$ cat src/rtl/store_buffer_pkg.sv
// Shared definitions for the store buffer: store-type codes, queue entry layout
// and the alignment/byte-enable helpers used by store_align.
package store_buffer_pkg;

    // Store-type codes presented by the MEM stage on st_ctrl
    localparam logic [1:0] SB_none = 2'd0;
    localparam logic [1:0] SB_word = 2'd1;
    localparam logic [1:0] SB_hfwd = 2'd2;
    localparam logic [1:0] SB_byte = 2'd3;

    typedef struct packed {
        logic [29:0] addr;
        logic [3:0]  byteen;
        logic [31:0] data;
    } sb_entry_t;

    function automatic logic sb_misaligned(input logic [1:0] ctrl, input logic [1:0] addr_lo);
        logic mis;
        case (ctrl)
            SB_word: mis = (addr_lo != 2'b00);
            SB_hfwd: mis = addr_lo[0];
            SB_byte: mis = 1'b0;
            default: mis = 1'b0;
        endcase
        return mis;
    endfunction

    function automatic logic [3:0] sb_byteen(input logic [1:0] ctrl, input logic [1:0] addr_lo);
        logic [3:0] be;
        case (ctrl)
            SB_word: be = 4'b1111;
            SB_hfwd: be = addr_lo[1] ? 4'b1100 : 4'b0011;
            SB_byte: be = 4'b0001 << addr_lo;
            default: be = 4'b0000;
        endcase
        return be;
    endfunction

endpackage

$ cat src/rtl/store_buffer_align.sv
// store_align: combinational byte-enable, lane replication and alignment check
// for one store presented by the MEM stage.
module store_align
    import store_buffer_pkg::*;
(
    input  logic [1:0]  st_ctrl,
    input  logic [1:0]  addr_lo,
    input  logic [31:0] wdata_in,
    output logic [3:0]  byteen,
    output logic [31:0] wdata_out,
    output logic        misaligned
);

    // Replicate the stored byte/halfword across every lane so the slave can
    // pick it up from whichever lane the byte enables select.
    always_comb begin
        byteen     = sb_byteen(st_ctrl, addr_lo);
        misaligned = sb_misaligned(st_ctrl, addr_lo);
        case (st_ctrl)
            SB_word: wdata_out = wdata_in;
            SB_hfwd: wdata_out = {2{wdata_in[15:0]}};
            SB_byte: wdata_out = {4{wdata_in[7:0]}};
            default: wdata_out = 32'h0000_0000;
        endcase
    end

endmodule

$ cat src/rtl/store_buffer.sv
// Store buffer: aligns MEM-stage stores, queues them in a DEPTH-entry FIFO and
// drains them over m_req/m_ack. Define STORE_BUFFER_FWD_EN for per-word load hazards.
module store_buffer
    import store_buffer_pkg::*;
#(
    parameter int DEPTH = 4
) (
    input  logic        clk,
    input  logic        reset,
    input  logic        st_valid,
    input  logic [1:0]  st_ctrl,
    input  logic [31:0] st_addr,
    input  logic [31:0] st_wdata,
    output logic        st_stall,
    output logic        st_exc,
    input  logic        ld_valid,
    input  logic [31:0] ld_addr,
    output logic        ld_conflict,
    output logic        m_req,
    output logic [31:0] m_addr,
    output logic [3:0]  m_byteen,
    output logic [31:0] m_wdata,
    input  logic        m_ack
);

    localparam int PTR_W = (DEPTH > 1) ? $clog2(DEPTH) : 1;
    localparam int CNT_W = PTR_W + 1;

    sb_entry_t          mem_r [DEPTH];
    logic [PTR_W-1:0]   wr_ptr_r;
    logic [PTR_W-1:0]   rd_ptr_r;
    logic [CNT_W-1:0]   count_r;

    logic [3:0]         byteen_s;
    logic [31:0]        wdata_s;
    logic               misaligned_s;
    logic               store_s;
    logic               full_s;
    logic               empty_s;
    logic               push_s;
    logic               pop_s;
    logic               hazard_s;
    sb_entry_t          entry_s;
    sb_entry_t          head_s;

    store_align u_align (
        .st_ctrl    (st_ctrl),
        .addr_lo    (st_addr[1:0]),
        .wdata_in   (st_wdata),
        .byteen     (byteen_s),
        .wdata_out  (wdata_s),
        .misaligned (misaligned_s)
    );

    assign store_s = st_valid & (st_ctrl != SB_none);
    assign full_s  = (count_r == CNT_W'(DEPTH));
    assign empty_s = (count_r == {CNT_W{1'b0}});
    // Full refuses the push regardless of m_ack so st_stall never depends on the slave.
    assign push_s  = store_s & ~misaligned_s & ~full_s;
    assign pop_s   = ~empty_s & m_ack;

    assign st_exc   = store_s & misaligned_s;
    assign st_stall = store_s & ~misaligned_s & full_s;

    assign entry_s = '{addr: st_addr[31:2], byteen: byteen_s, data: wdata_s};
    assign head_s  = mem_r[rd_ptr_r];

    assign m_req    = ~empty_s;
    assign m_addr   = {head_s.addr, 2'b00};
    assign m_byteen = head_s.byteen;
    assign m_wdata  = head_s.data;

`ifdef STORE_BUFFER_FWD_EN
    logic [1:0] unused_ld_addr_s;
    assign unused_ld_addr_s = ld_addr[1:0];

    // Compare the load word against every occupied slot, walking from the head.
    always_comb begin
        hazard_s = 1'b0;
        for (int k = 0; k < DEPTH; k++) begin
            if ((CNT_W'(k) < count_r) &&
                (mem_r[rd_ptr_r + PTR_W'(k)].addr == ld_addr[31:2])) begin
                hazard_s = 1'b1;
            end else begin
                hazard_s = hazard_s;
            end
        end
    end
`else
    logic [31:0] unused_ld_addr_s;
    assign unused_ld_addr_s = ld_addr;

    // Without comparators any load waits for the buffer to drain completely.
    always_comb begin
        hazard_s = ~empty_s;
    end
`endif

    assign ld_conflict = ld_valid & hazard_s;

    // FIFO storage, pointers and occupancy; reset drops every queued store.
    always_ff @(posedge clk or posedge reset) begin
        if (reset) begin
            for (int i = 0; i < DEPTH; i++) begin
                mem_r[i] <= '0;
            end
            wr_ptr_r <= {PTR_W{1'b0}};
            rd_ptr_r <= {PTR_W{1'b0}};
            count_r  <= {CNT_W{1'b0}};
        end else begin
            if (push_s) begin
                mem_r[wr_ptr_r] <= entry_s;
                wr_ptr_r        <= wr_ptr_r + PTR_W'(1);
            end
            if (pop_s) begin
                rd_ptr_r <= rd_ptr_r + PTR_W'(1);
            end
            case ({push_s, pop_s})
                2'b10:   count_r <= count_r + CNT_W'(1);
                2'b01:   count_r <= count_r - CNT_W'(1);
                default: count_r <= count_r;
            endcase
        end
    end

endmodule
$ cat config.mk
export PLATFORM = asap7
export DESIGN_NAME = store_buffer
export DESIGN_NICKNAME = d
export VERILOG_FILES = /design/src/rtl/store_buffer_pkg.sv /design/src/rtl/store_buffer_align.sv /design/src/rtl/store_buffer.sv
export SDC_FILE = /design/constraint.sdc
export NUM_CORES = 1
export LEC_CHECK = 0
export BUFFER_PORTS_ARGS = -buffer_cell BUFx2_ASAP7_75t_R
export CAP_MARGIN = 10
export CORE_MARGIN = 2
export CORE_UTILIZATION = 65
export CORNER = WC
export CTS_CLUSTER_DIAMETER = 20
export CTS_CLUSTER_SIZE = 30
export DETAILED_ROUTE_END_ITERATION = 8
export HOLD_SLACK_MARGIN = 2.0
export PLACE_DENSITY_LB_ADDON = 0.05
export SLEW_MARGIN = 20
export SYNTH_ARGS = -nofsm -noshare
export SYNTH_HDL_FRONTEND = slang
export SYNTH_SLANG_ARGS = --single-unit
$ cat constraint.sdc
# times in ps, capacitances in fF
create_clock -name clk -period 4800 [get_ports clk]
set_clock_uncertainty 15 [all_clocks]
set_input_delay 1440 -clock clk [delete_from_list [all_inputs] [get_ports clk]]
set_output_delay 1440 -clock clk [all_outputs]
set_load 2 [all_outputs]
==> metrics.cfg, run 1 <==
[yosys]
synth_seq_cells=271
synthTopCellsByCount=292 x AO21x1, 271 x DFFASRHQNx1, 202 x INVx1
syn_inst=1589
synth_top_area_share_pct=46.1
synthTopCellsByArea=DFFASRHQNx1 46%, AO21x1 11%, AOI21x1 7.1%
synthArstFlopShare_pct=100
synth_top_area_cell=DFFASRHQNx1
netlist_area_um2=223
yosysWarnings=1
synth_most_common_cell=AO21x1
yosysSeqAreaShare_pct=46.1
ys.flop_type=DFFASRHQNx1
yosysUniqueCellTypes=28
synth_area_per_cell_um2=0.140

[sta]
setup-violations-final=0
setup_tns_ps=0
hold_violations=0
period_needed_ps=3275
rsz0062_at_grt=false
report.final.slew_viol_count=0
slew_headroom_pct=23.4
final.period_utilization_pct=68.2
worstMarginPinSlew_ps=245
fmax_ghz=0.305

[route]
vias=15800
ant_nets=0
vias_per_cell=7.72
drc_errors=0
routedWlPerCell_um=2.35
drtPass1Iterations=4
drt-total-wl_mm=4.80
drt_iter0_drc=392

[global_routing]
gr-usage-m4_pct=3.13
grtUsagem2_pct=26.7
busiest_layer=M2
grt_pass1_wl_mm=7.49
grt_pass1_vias=13900
track_usage_pct=11.1
grt_use_m3_pct=22.2
grt_overflow_total=0
grt_max_degree=104

[finish]
fillers=1803
regArea_um2=103
final_util_pct=72.7
multi_input_area_um2=94.4
nets=2015
layout-drive-gt1-share_pct=22.0
layoutNonFillerInstCount=2046
fin_area_um2=242
antenna_cells=0
area_growth_pct=8.64

[power_and_ir_drop]
peakVddDrop_v=0.000519
powerDensity_nw_per_um2=1210
leakage_uw=2.10

[placed_design]
io_buffer_count=140
postPlaceCellArea_um2=235
gp_congestion=0.557
dp.cells=2015
place_hpwl_mm=3.02

[floorplanning]
core_um2=333
die_area_um2=507
pin_count=175
row_count=67
start_util_pct=66.9
die_y_um=22.5
die-width_um=22.5

[cts]
cts_setup_buffers=0
clk_pin_slew_worst_paths_ps=45
cts_root_buf=BUFx4
tritoncts=done
cts_buffers=13
postCtsHoldBufs=0
cts_resized=0
cts_num_sinks=271
max-clock-path-buffers=3
h-tree-depth=1
clk_latency_ps=134

[worst_setup_path]
critical_path_arrival_ps=1820
crit_path_start_kind=primary input
cp.required_ps=3345
critical_path_class=primary input to output port
endpoint_kind=output port
cp_max_fo=23

[flow_run]
maxCapViolCount=0

[outcome]
status=finished, final reports clean

[worst_hold_path]
hp-class=flip-flop to flip-flop

worst max-delay path, stage by stage:
cell and delay (ps):
BUFx2 92, INVx1 61, AND2x2 99, AO21x1 58, AND2x2 34, BUFx2 32
layout by cell type, fill, tap and decap left out, types with 2 or more instances in the layout:
cell,synthesis,final
AOI22x1,16,16
BUFx6f,14,7
BUFx12f,26,2
TIELOx1,1,2
OA21x2,126,126
XNOR2x2,3,3
OAI21x1,5,5
AND4x1,17,17
BUFx10,0,7
NAND2x2,4,4
BUFx2,95,150
BUFx16f,0,6
AND3x1,129,129
AO21x1,292,292
OR3x1,2,2
BUFx4,0,3
OA211x2,69,69
NAND2x1,77,77
INVx1,202,200
BUFx3,10,4
NOR2x1,71,71
AND2x2,16,16
BUFx8,0,10
AOI21x1,136,136
TIEHIx1,1,271
DFFASRHQNx1,271,271
BUFx5,0,6
per-layer routing:
layer	wire, um	vias to the layer above
M3	2310	1308
M6	0	0
M2	1560	8694
M4	759	118
M5	174	0
M1	-	5684
M7	0	-
path summary, 6_finish.rpt:
path | from | to | slack, ps | cells after the start
setup / recovery | st_ctrl[0] | st_exc | 1525 | 6
hold / removal | mem_r[220] | mem_r[220] | 68 | 1
min in group asynchronous | reset | mem_r[154] | 1321 | 2
hold reg to reg | mem_r[220] | mem_r[220] | 68 | 1
setup reg to reg | count_r[0] | mem_r[48] | 4022 | 9
max in group asynchronous | reset | mem_r[247] | 3197 | 5
report_power, final:
group	leakage [uW]	switching (uW)	internal (uW)	total, uW
Combinational	1.35	77.5	80.0	159
Sequential	0.713	17.0	92.7	110
Clock	0.0460	15.9	7.08	23.0
state kept, by name, summed over array words and instances, names as in the netlist:
register and count:
mem_r 264, wr_ptr_r 2, count_r 3, rd_ptr_r 2
per-stage QoR:
stage	worst slack (ps)	total power, uW	hold slack [ps]
2_1_floorplan	1647	243	65.9
5_1_grt	1509	304	70.2
4_1_cts	1526	288	68.2
3_5_place_dp	1528	266	69.0
3_3_place_gp	1532	263	68.0
6_report	1525	292	68.1
cell type report:
type | count | share of cell area (%)
multi-input cells | 967 | 39.0
flip-flops and latches | 271 | 42.4
well taps | 134 | 1.61
clock buffers | 14 | 0.879
clock inverters | 1 | 0.229
inverters | 203 | 3.72
tie cells | 273 | 4.93
repair buffers | 183 | 7.22
cell families (layout without fill, tap and decap cells):
| group | after synthesis | in the layout | share of synthesized area [%] |
|---|---|---|---|
| AO/OA/AOI/OAI | 646 | 646 | 29.4 |
| XOR/XNOR | 4 | 4 | 0.294 |
| buffers and inverters | 349 | 401 | 11.5 |
| flip-flops | 271 | 271 | 46.1 |
| other | 2 | 273 | 0.0392 |
| AND/OR/NAND/NOR | 317 | 317 | 12.7 |
Note: power is estimated with default switching activity, not from simulation.
==> run 2: changes to the inputs <==
--- a/config.mk
+++ b/config.mk
@@ -8,7 +8,7 @@
 export BUFFER_PORTS_ARGS = -buffer_cell BUFx2_ASAP7_75t_R
 export CAP_MARGIN = 10
 export CORE_MARGIN = 2
-export CORE_UTILIZATION = 65
+export CORE_UTILIZATION = 54
 export CORNER = WC
 export CTS_CLUSTER_DIAMETER = 20
 export CTS_CLUSTER_SIZE = 30
==> constraint.sdc (replaced) <==
# times in ps, capacitances in fF
create_clock -name clk -period 2920 [get_ports clk]
set_clock_uncertainty 15 [all_clocks]
set_input_delay 876 -clock clk [delete_from_list [all_inputs] [get_ports clk]]
set_output_delay 876 -clock clk [all_outputs]
set_load 2 [all_outputs]
==> run 2 against run 1 <==
  * Utilization fell by 13 points
  * Sequential power rose by 65%
  * Count of clock-buffer cells in the layout unchanged
  * Routed wire length is 2.2% higher
  * Cell count about the same
  * Sequential cell count stayed put
  * Critical path type unchanged
  * Critical endpoint unchanged
==> metrics.cfg, run 2 (synthesis gave the netlist of run 1 again) <==
[worst_hold_path]
hp-class=flip-flop to flip-flop
min_path_cells=1

[floorplanning]
die-width_um=24.3
row_count=74
pin_count=175
die_y_um=24.3
start_util_pct=55.1
core_um2=405
die_area_um2=591

[route]
route.m3.wl_mm=2.38
wl_m2_mm=1.79
vias_per_cell=7.70
routed.top_layer=M6
drtPass1Iterations=4
ant_nets=0
drc_errors=0
drt-total-wl_mm=4.91
drt_iter0_drc=404
routedWlPerCell_um=2.40
vias=15800
m4WireLength_um=562

[worst_setup_path]
endpoint=st_exc
cp.required_ps=2029
setup.worst_path.start=st_ctrl[0]
r2r_end=mem_r[243]
ff2ff_setup_slack_ps=2098
endpoint_kind=output port
crit_path_start_kind=primary input
cp_max_fo=23
worst-r2r-cell-count=7
critical_path_arrival_ps=1259
rr_startpoint=count_r[0]
critical_path_class=primary input to output port

[sta]
setup_tns_ps=0
setup-violations-final=0
hold_violations=0
rsz0062_at_grt=false
slew_headroom_pct=24.4
report.final.slew_viol_count=0
period_needed_ps=2150
final.period_utilization_pct=73.6
fmax_ghz=0.465
worstMarginPinSlew_ps=242

[cts]
cts_buffers=13
cts_root_buf=BUFx4
clk_latency_ps=137
postCtsHoldBufs=0
cts_num_sinks=271
cts_resized=0
clk_pin_slew_worst_paths_ps=33
cts_setup_buffers=0
max-clock-path-buffers=3
tritoncts=done
h-tree-depth=1

[global_routing]
grt_pass1_vias=13700
track_usage_pct=9.79
grt_overflow_total=0
grt_max_degree=97
grt_pass1_wl_mm=7.59

[finish]
top_register=mem_r
mostFrequentLayoutCell=AO21x1
regArea_um2=103
largest_reg_flops=264
fillers=2228
top_regs=mem_r (264), count_r (3)
layout-drive-gt1-share_pct=21.5
nets=2003
antenna_cells=0
area_growth_pct=7.52
final_cell_mix=292 x AO21x1, 271 x DFFASRHQNx1, 271 x TIEHIx1
multi_input_area_um2=94.4

[outcome]
status=finished, final reports clean

[placed_design]
io_buffer_count=140
place_hpwl_mm=3.08
gp_congestion=0.545

[power_and_ir_drop]
peakVddDrop_v=0.000666
p_total_uw=473
powerDensity_nw_per_um2=1970
leakage_uw=2.04

[flow_run]
maxCapViolCount=0

## run 2: layer usage
layer | track usage (%) | vias to the layer above
M7 | 0 | -
M6 | 0 | 0
M5 | 2.17 | 2
M4 | 2.23 | 117
M3 | 19.6 | 1038
M2 | 23.9 | 8957
M1 | - | 5660
## run 2: worst min-delay path by stage
stage                             to  startpoint  slack [ps]
after floorplan            mem_r[31]   mem_r[31]          66
after global placement      mem_r[8]    mem_r[8]          68
after detailed placement  mem_r[208]  mem_r[208]          69
after CTS                   mem_r[9]    mem_r[9]          68
after global routing       mem_r[16]   mem_r[16]          70
final                       mem_r[9]    mem_r[9]          67
## run 2: cell type report
type                            instances  share of cell area (%)
Sequential cell                       271                    42.9
Multi-Input combinational cell        967                    39.4
Timing Repair Buffer                  171                    6.08
Tie cell                              273                    4.98
Inverter                              203                    3.76
Tap cell                              148                    1.80
Clock buffer                           14                   0.888
Clock inverter                          1                   0.231
## run 2: stage by stage
stage	instance area [um2]	setup WS (ps)	util [%]	hold WS [ps]	std cells
after floorplan	235	710	-	65.9	1860
after global placement	235	771	58.0	68.0	2022
after detailed placement	236	773	58.3	69.1	2029
after CTS	239	772	59.0	68.4	2044
after global routing	240	756	59.2	70.4	2048
final	240	770	59.2	67.5	2048
## run 2: worst max-delay path, cell delays in order
cell	delay, ps
BUFx2	91
INVx1	60
AND2x2	99
AO21x1	60
AND2x2	36
BUFx2	33
## run 2: power by group
part           internal, uW  total [uW]  leakage, uW  switching, uW
clock                  11.7        38.0       0.0460           26.2
combinational           126         253         1.28            126
sequential              152         181        0.713           28.2
==> run 3: changes to the inputs <==
--- a/config.mk
+++ b/config.mk
@@ -8,7 +8,7 @@
 export BUFFER_PORTS_ARGS = -buffer_cell BUFx2_ASAP7_75t_R
 export CAP_MARGIN = 10
 export CORE_MARGIN = 2
-export CORE_UTILIZATION = 54
+export CORE_UTILIZATION = 60
 export CORNER = WC
 export CTS_CLUSTER_DIAMETER = 20
 export CTS_CLUSTER_SIZE = 30
==> constraint.sdc (replaced) <==
# times in ps, capacitances in fF
create_clock -name clk -period 2250 [get_ports clk]
set_clock_uncertainty 15 [all_clocks]
set_input_delay 675 -clock clk [delete_from_list [all_inputs] [get_ports clk]]
set_output_delay 675 -clock clk [all_outputs]
set_load 2 [all_outputs]
==> run 3 against run 2 <==
  * Critical path depth unchanged
  * Sequential share of layout area shrank 0.31 points
  * Clock power up 29%
  * Design area is 0.74% higher
  * Via count barely moved
  * Largest cell class unchanged
  * Largest power group unchanged
==> metrics.cfg, run 3 (synthesis gave the netlist of run 1 again) <==
[cts]
h-tree-depth=1
cts_root_buf=BUFx4
postCtsHoldBufs=0
max-clock-path-buffers=3
clk_pin_slew_worst_paths_ps=45
cts_setup_buffers=0
clk_latency_ps=133
cts_num_sinks=271
tritoncts=done
cts_buffers=13
cts_resized=0

[worst_setup_path]
cp_max_fo=23
endpoint_kind=output port
critical_path_arrival_ps=1061
crit_chain=BUFx2 -> INVx1 -> AND2x2 -> AO21x1 -> AND2x2 -> BUFx2
crit_path_start_kind=primary input
critical_path_class=primary input to output port
cp.required_ps=1560
cpPeakStageDelay_ps=99
slowest_stage=AND2x2

[route]
wl_m2_mm=1.65
drc_errors=0
ant_nets=0
m4WireLength_um=631
routedWlPerCell_um=2.36
drtPass1Iterations=4
drt_iter0_drc=475
drt-total-wl_mm=4.84
vias_per_cell=7.69
route.m3.wl_mm=2.38
vias=15800

[worst_hold_path]
hp-class=flip-flop to flip-flop

[floorplanning]
die-width_um=23.3
die_area_um2=542
die_y_um=23.3
start_util_pct=61.5
row_count=70
core_um2=362
pin_count=175

[flow_run]
maxCapViolCount=0

[sta]
fmax_ghz=0.571
setup_tns_ps=0
rsz0062_at_grt=false
worstMarginPinSlew_ps=313
hold_violations=0
slew_headroom_pct=2.27
report.final.slew_viol_count=0
setup-violations-final=0
final.period_utilization_pct=77.8
period_needed_ps=1751

[finish]
final_util_pct=66.6
area_growth_pct=8.31
antenna_cells=0
multi_input_area_um2=94.4
largest_reg_flops=264
layout-drive-gt1-share_pct=21.9
top_regs=mem_r (264), count_r (3)
final_cell_mix=292 x AO21x1, 271 x DFFASRHQNx1, 271 x TIEHIx1
regArea_um2=103
fillers=2041
mostFrequentLayoutCell=AO21x1
nets=2012
top_register=mem_r

[global_routing]
track_usage_pct=10.5
grt_max_degree=93
grt_overflow_total=0
grt_pass1_wl_mm=7.48
grt_pass1_vias=13900

[placed_design]
io_buffer_count=140
gp_congestion=0.554
place_hpwl_mm=2.99

[power_and_ir_drop]
netSwitchingFraction_pct=38.0
seq_power_share_pct=38.0
comb_power_share_pct=54.1
powerDensity_nw_per_um2=2560
leakage_uw=2.08
peakVddDrop_v=0.000799
power_switching_uw=235
power.internal_uw=381
p_clk_share_pct=7.9

[outcome]
status=finished, final reports clean

[run 3: cell type report]
class	instances	area share [%]
inverters	203	3.73
well taps	140	1.69
clock buffers	14	0.882
clock inverters	1	0.230
multi-input cells	967	39.1
repair buffers	180	6.86
tie cells	273	4.95
flip-flops and latches	271	42.6
[run 3: worst max-delay path: cells and delay by family]
family | cells | cell delay, ps
AO/OA/AOI/OAI | 1 | 60
buffers and inverters | 3 | 185
AND/OR/NAND/NOR | 2 | 135
[run 3: power groups by stage]
| stage | combinational (uW) | clock [uW] | sequential [uW] |
|---|---|---|---|
| 3_5_place_dp | 324 | 0 | 239 |
| 6_report | 334 | 48.9 | 235 |
| 3_3_place_gp | 321 | 0 | 238 |
| 4_1_cts | 325 | 49.4 | 235 |
| 2_1_floorplan | 281 | 0 | 236 |
| 5_1_grt | 353 | 52.0 | 239 |
[run 3: final timing paths]
kind                       startpoint          to  slack (ps)  cells past startpoint
setup reg to reg           count_r[0]  mem_r[176]        1482                      7
max in group asynchronous       reset  mem_r[193]        1291                      5
min in group asynchronous       reset  mem_r[153]         555                      2
hold reg to reg            mem_r[222]  mem_r[222]          68                      1
hold / removal             mem_r[222]  mem_r[222]          68                      1
setup / recovery           st_ctrl[0]      st_exc         499                      6
[run 3: layer usage]
metal  vias up  share of wire [%]  GRT usage (%)
M2        8832                 34           25.5
M3        1134                 49           21.4
M4         119                 13           2.23
M1        5679                  -              -
M6           0                  0              0
M7           -                  0              0
M5           0                3.6           2.37
[run 3: through the flow]
step / instance area [um2] / power, uW / hold slack (ps) / std cells / worst slack (ps)
4_1_cts: 237 / 610 / 68.5 / 2033 / 499
5_1_grt: 241 / 643 / 70.4 / 2049 / 486
3_5_place_dp: 235 / 563 / 69.3 / 2018 / 500
2_1_floorplan: 235 / 516 / 65.9 / 1860 / 241
6_report: 241 / 618 / 67.7 / 2049 / 499
3_3_place_gp: 234 / 559 / 68.0 / 2016 / 502
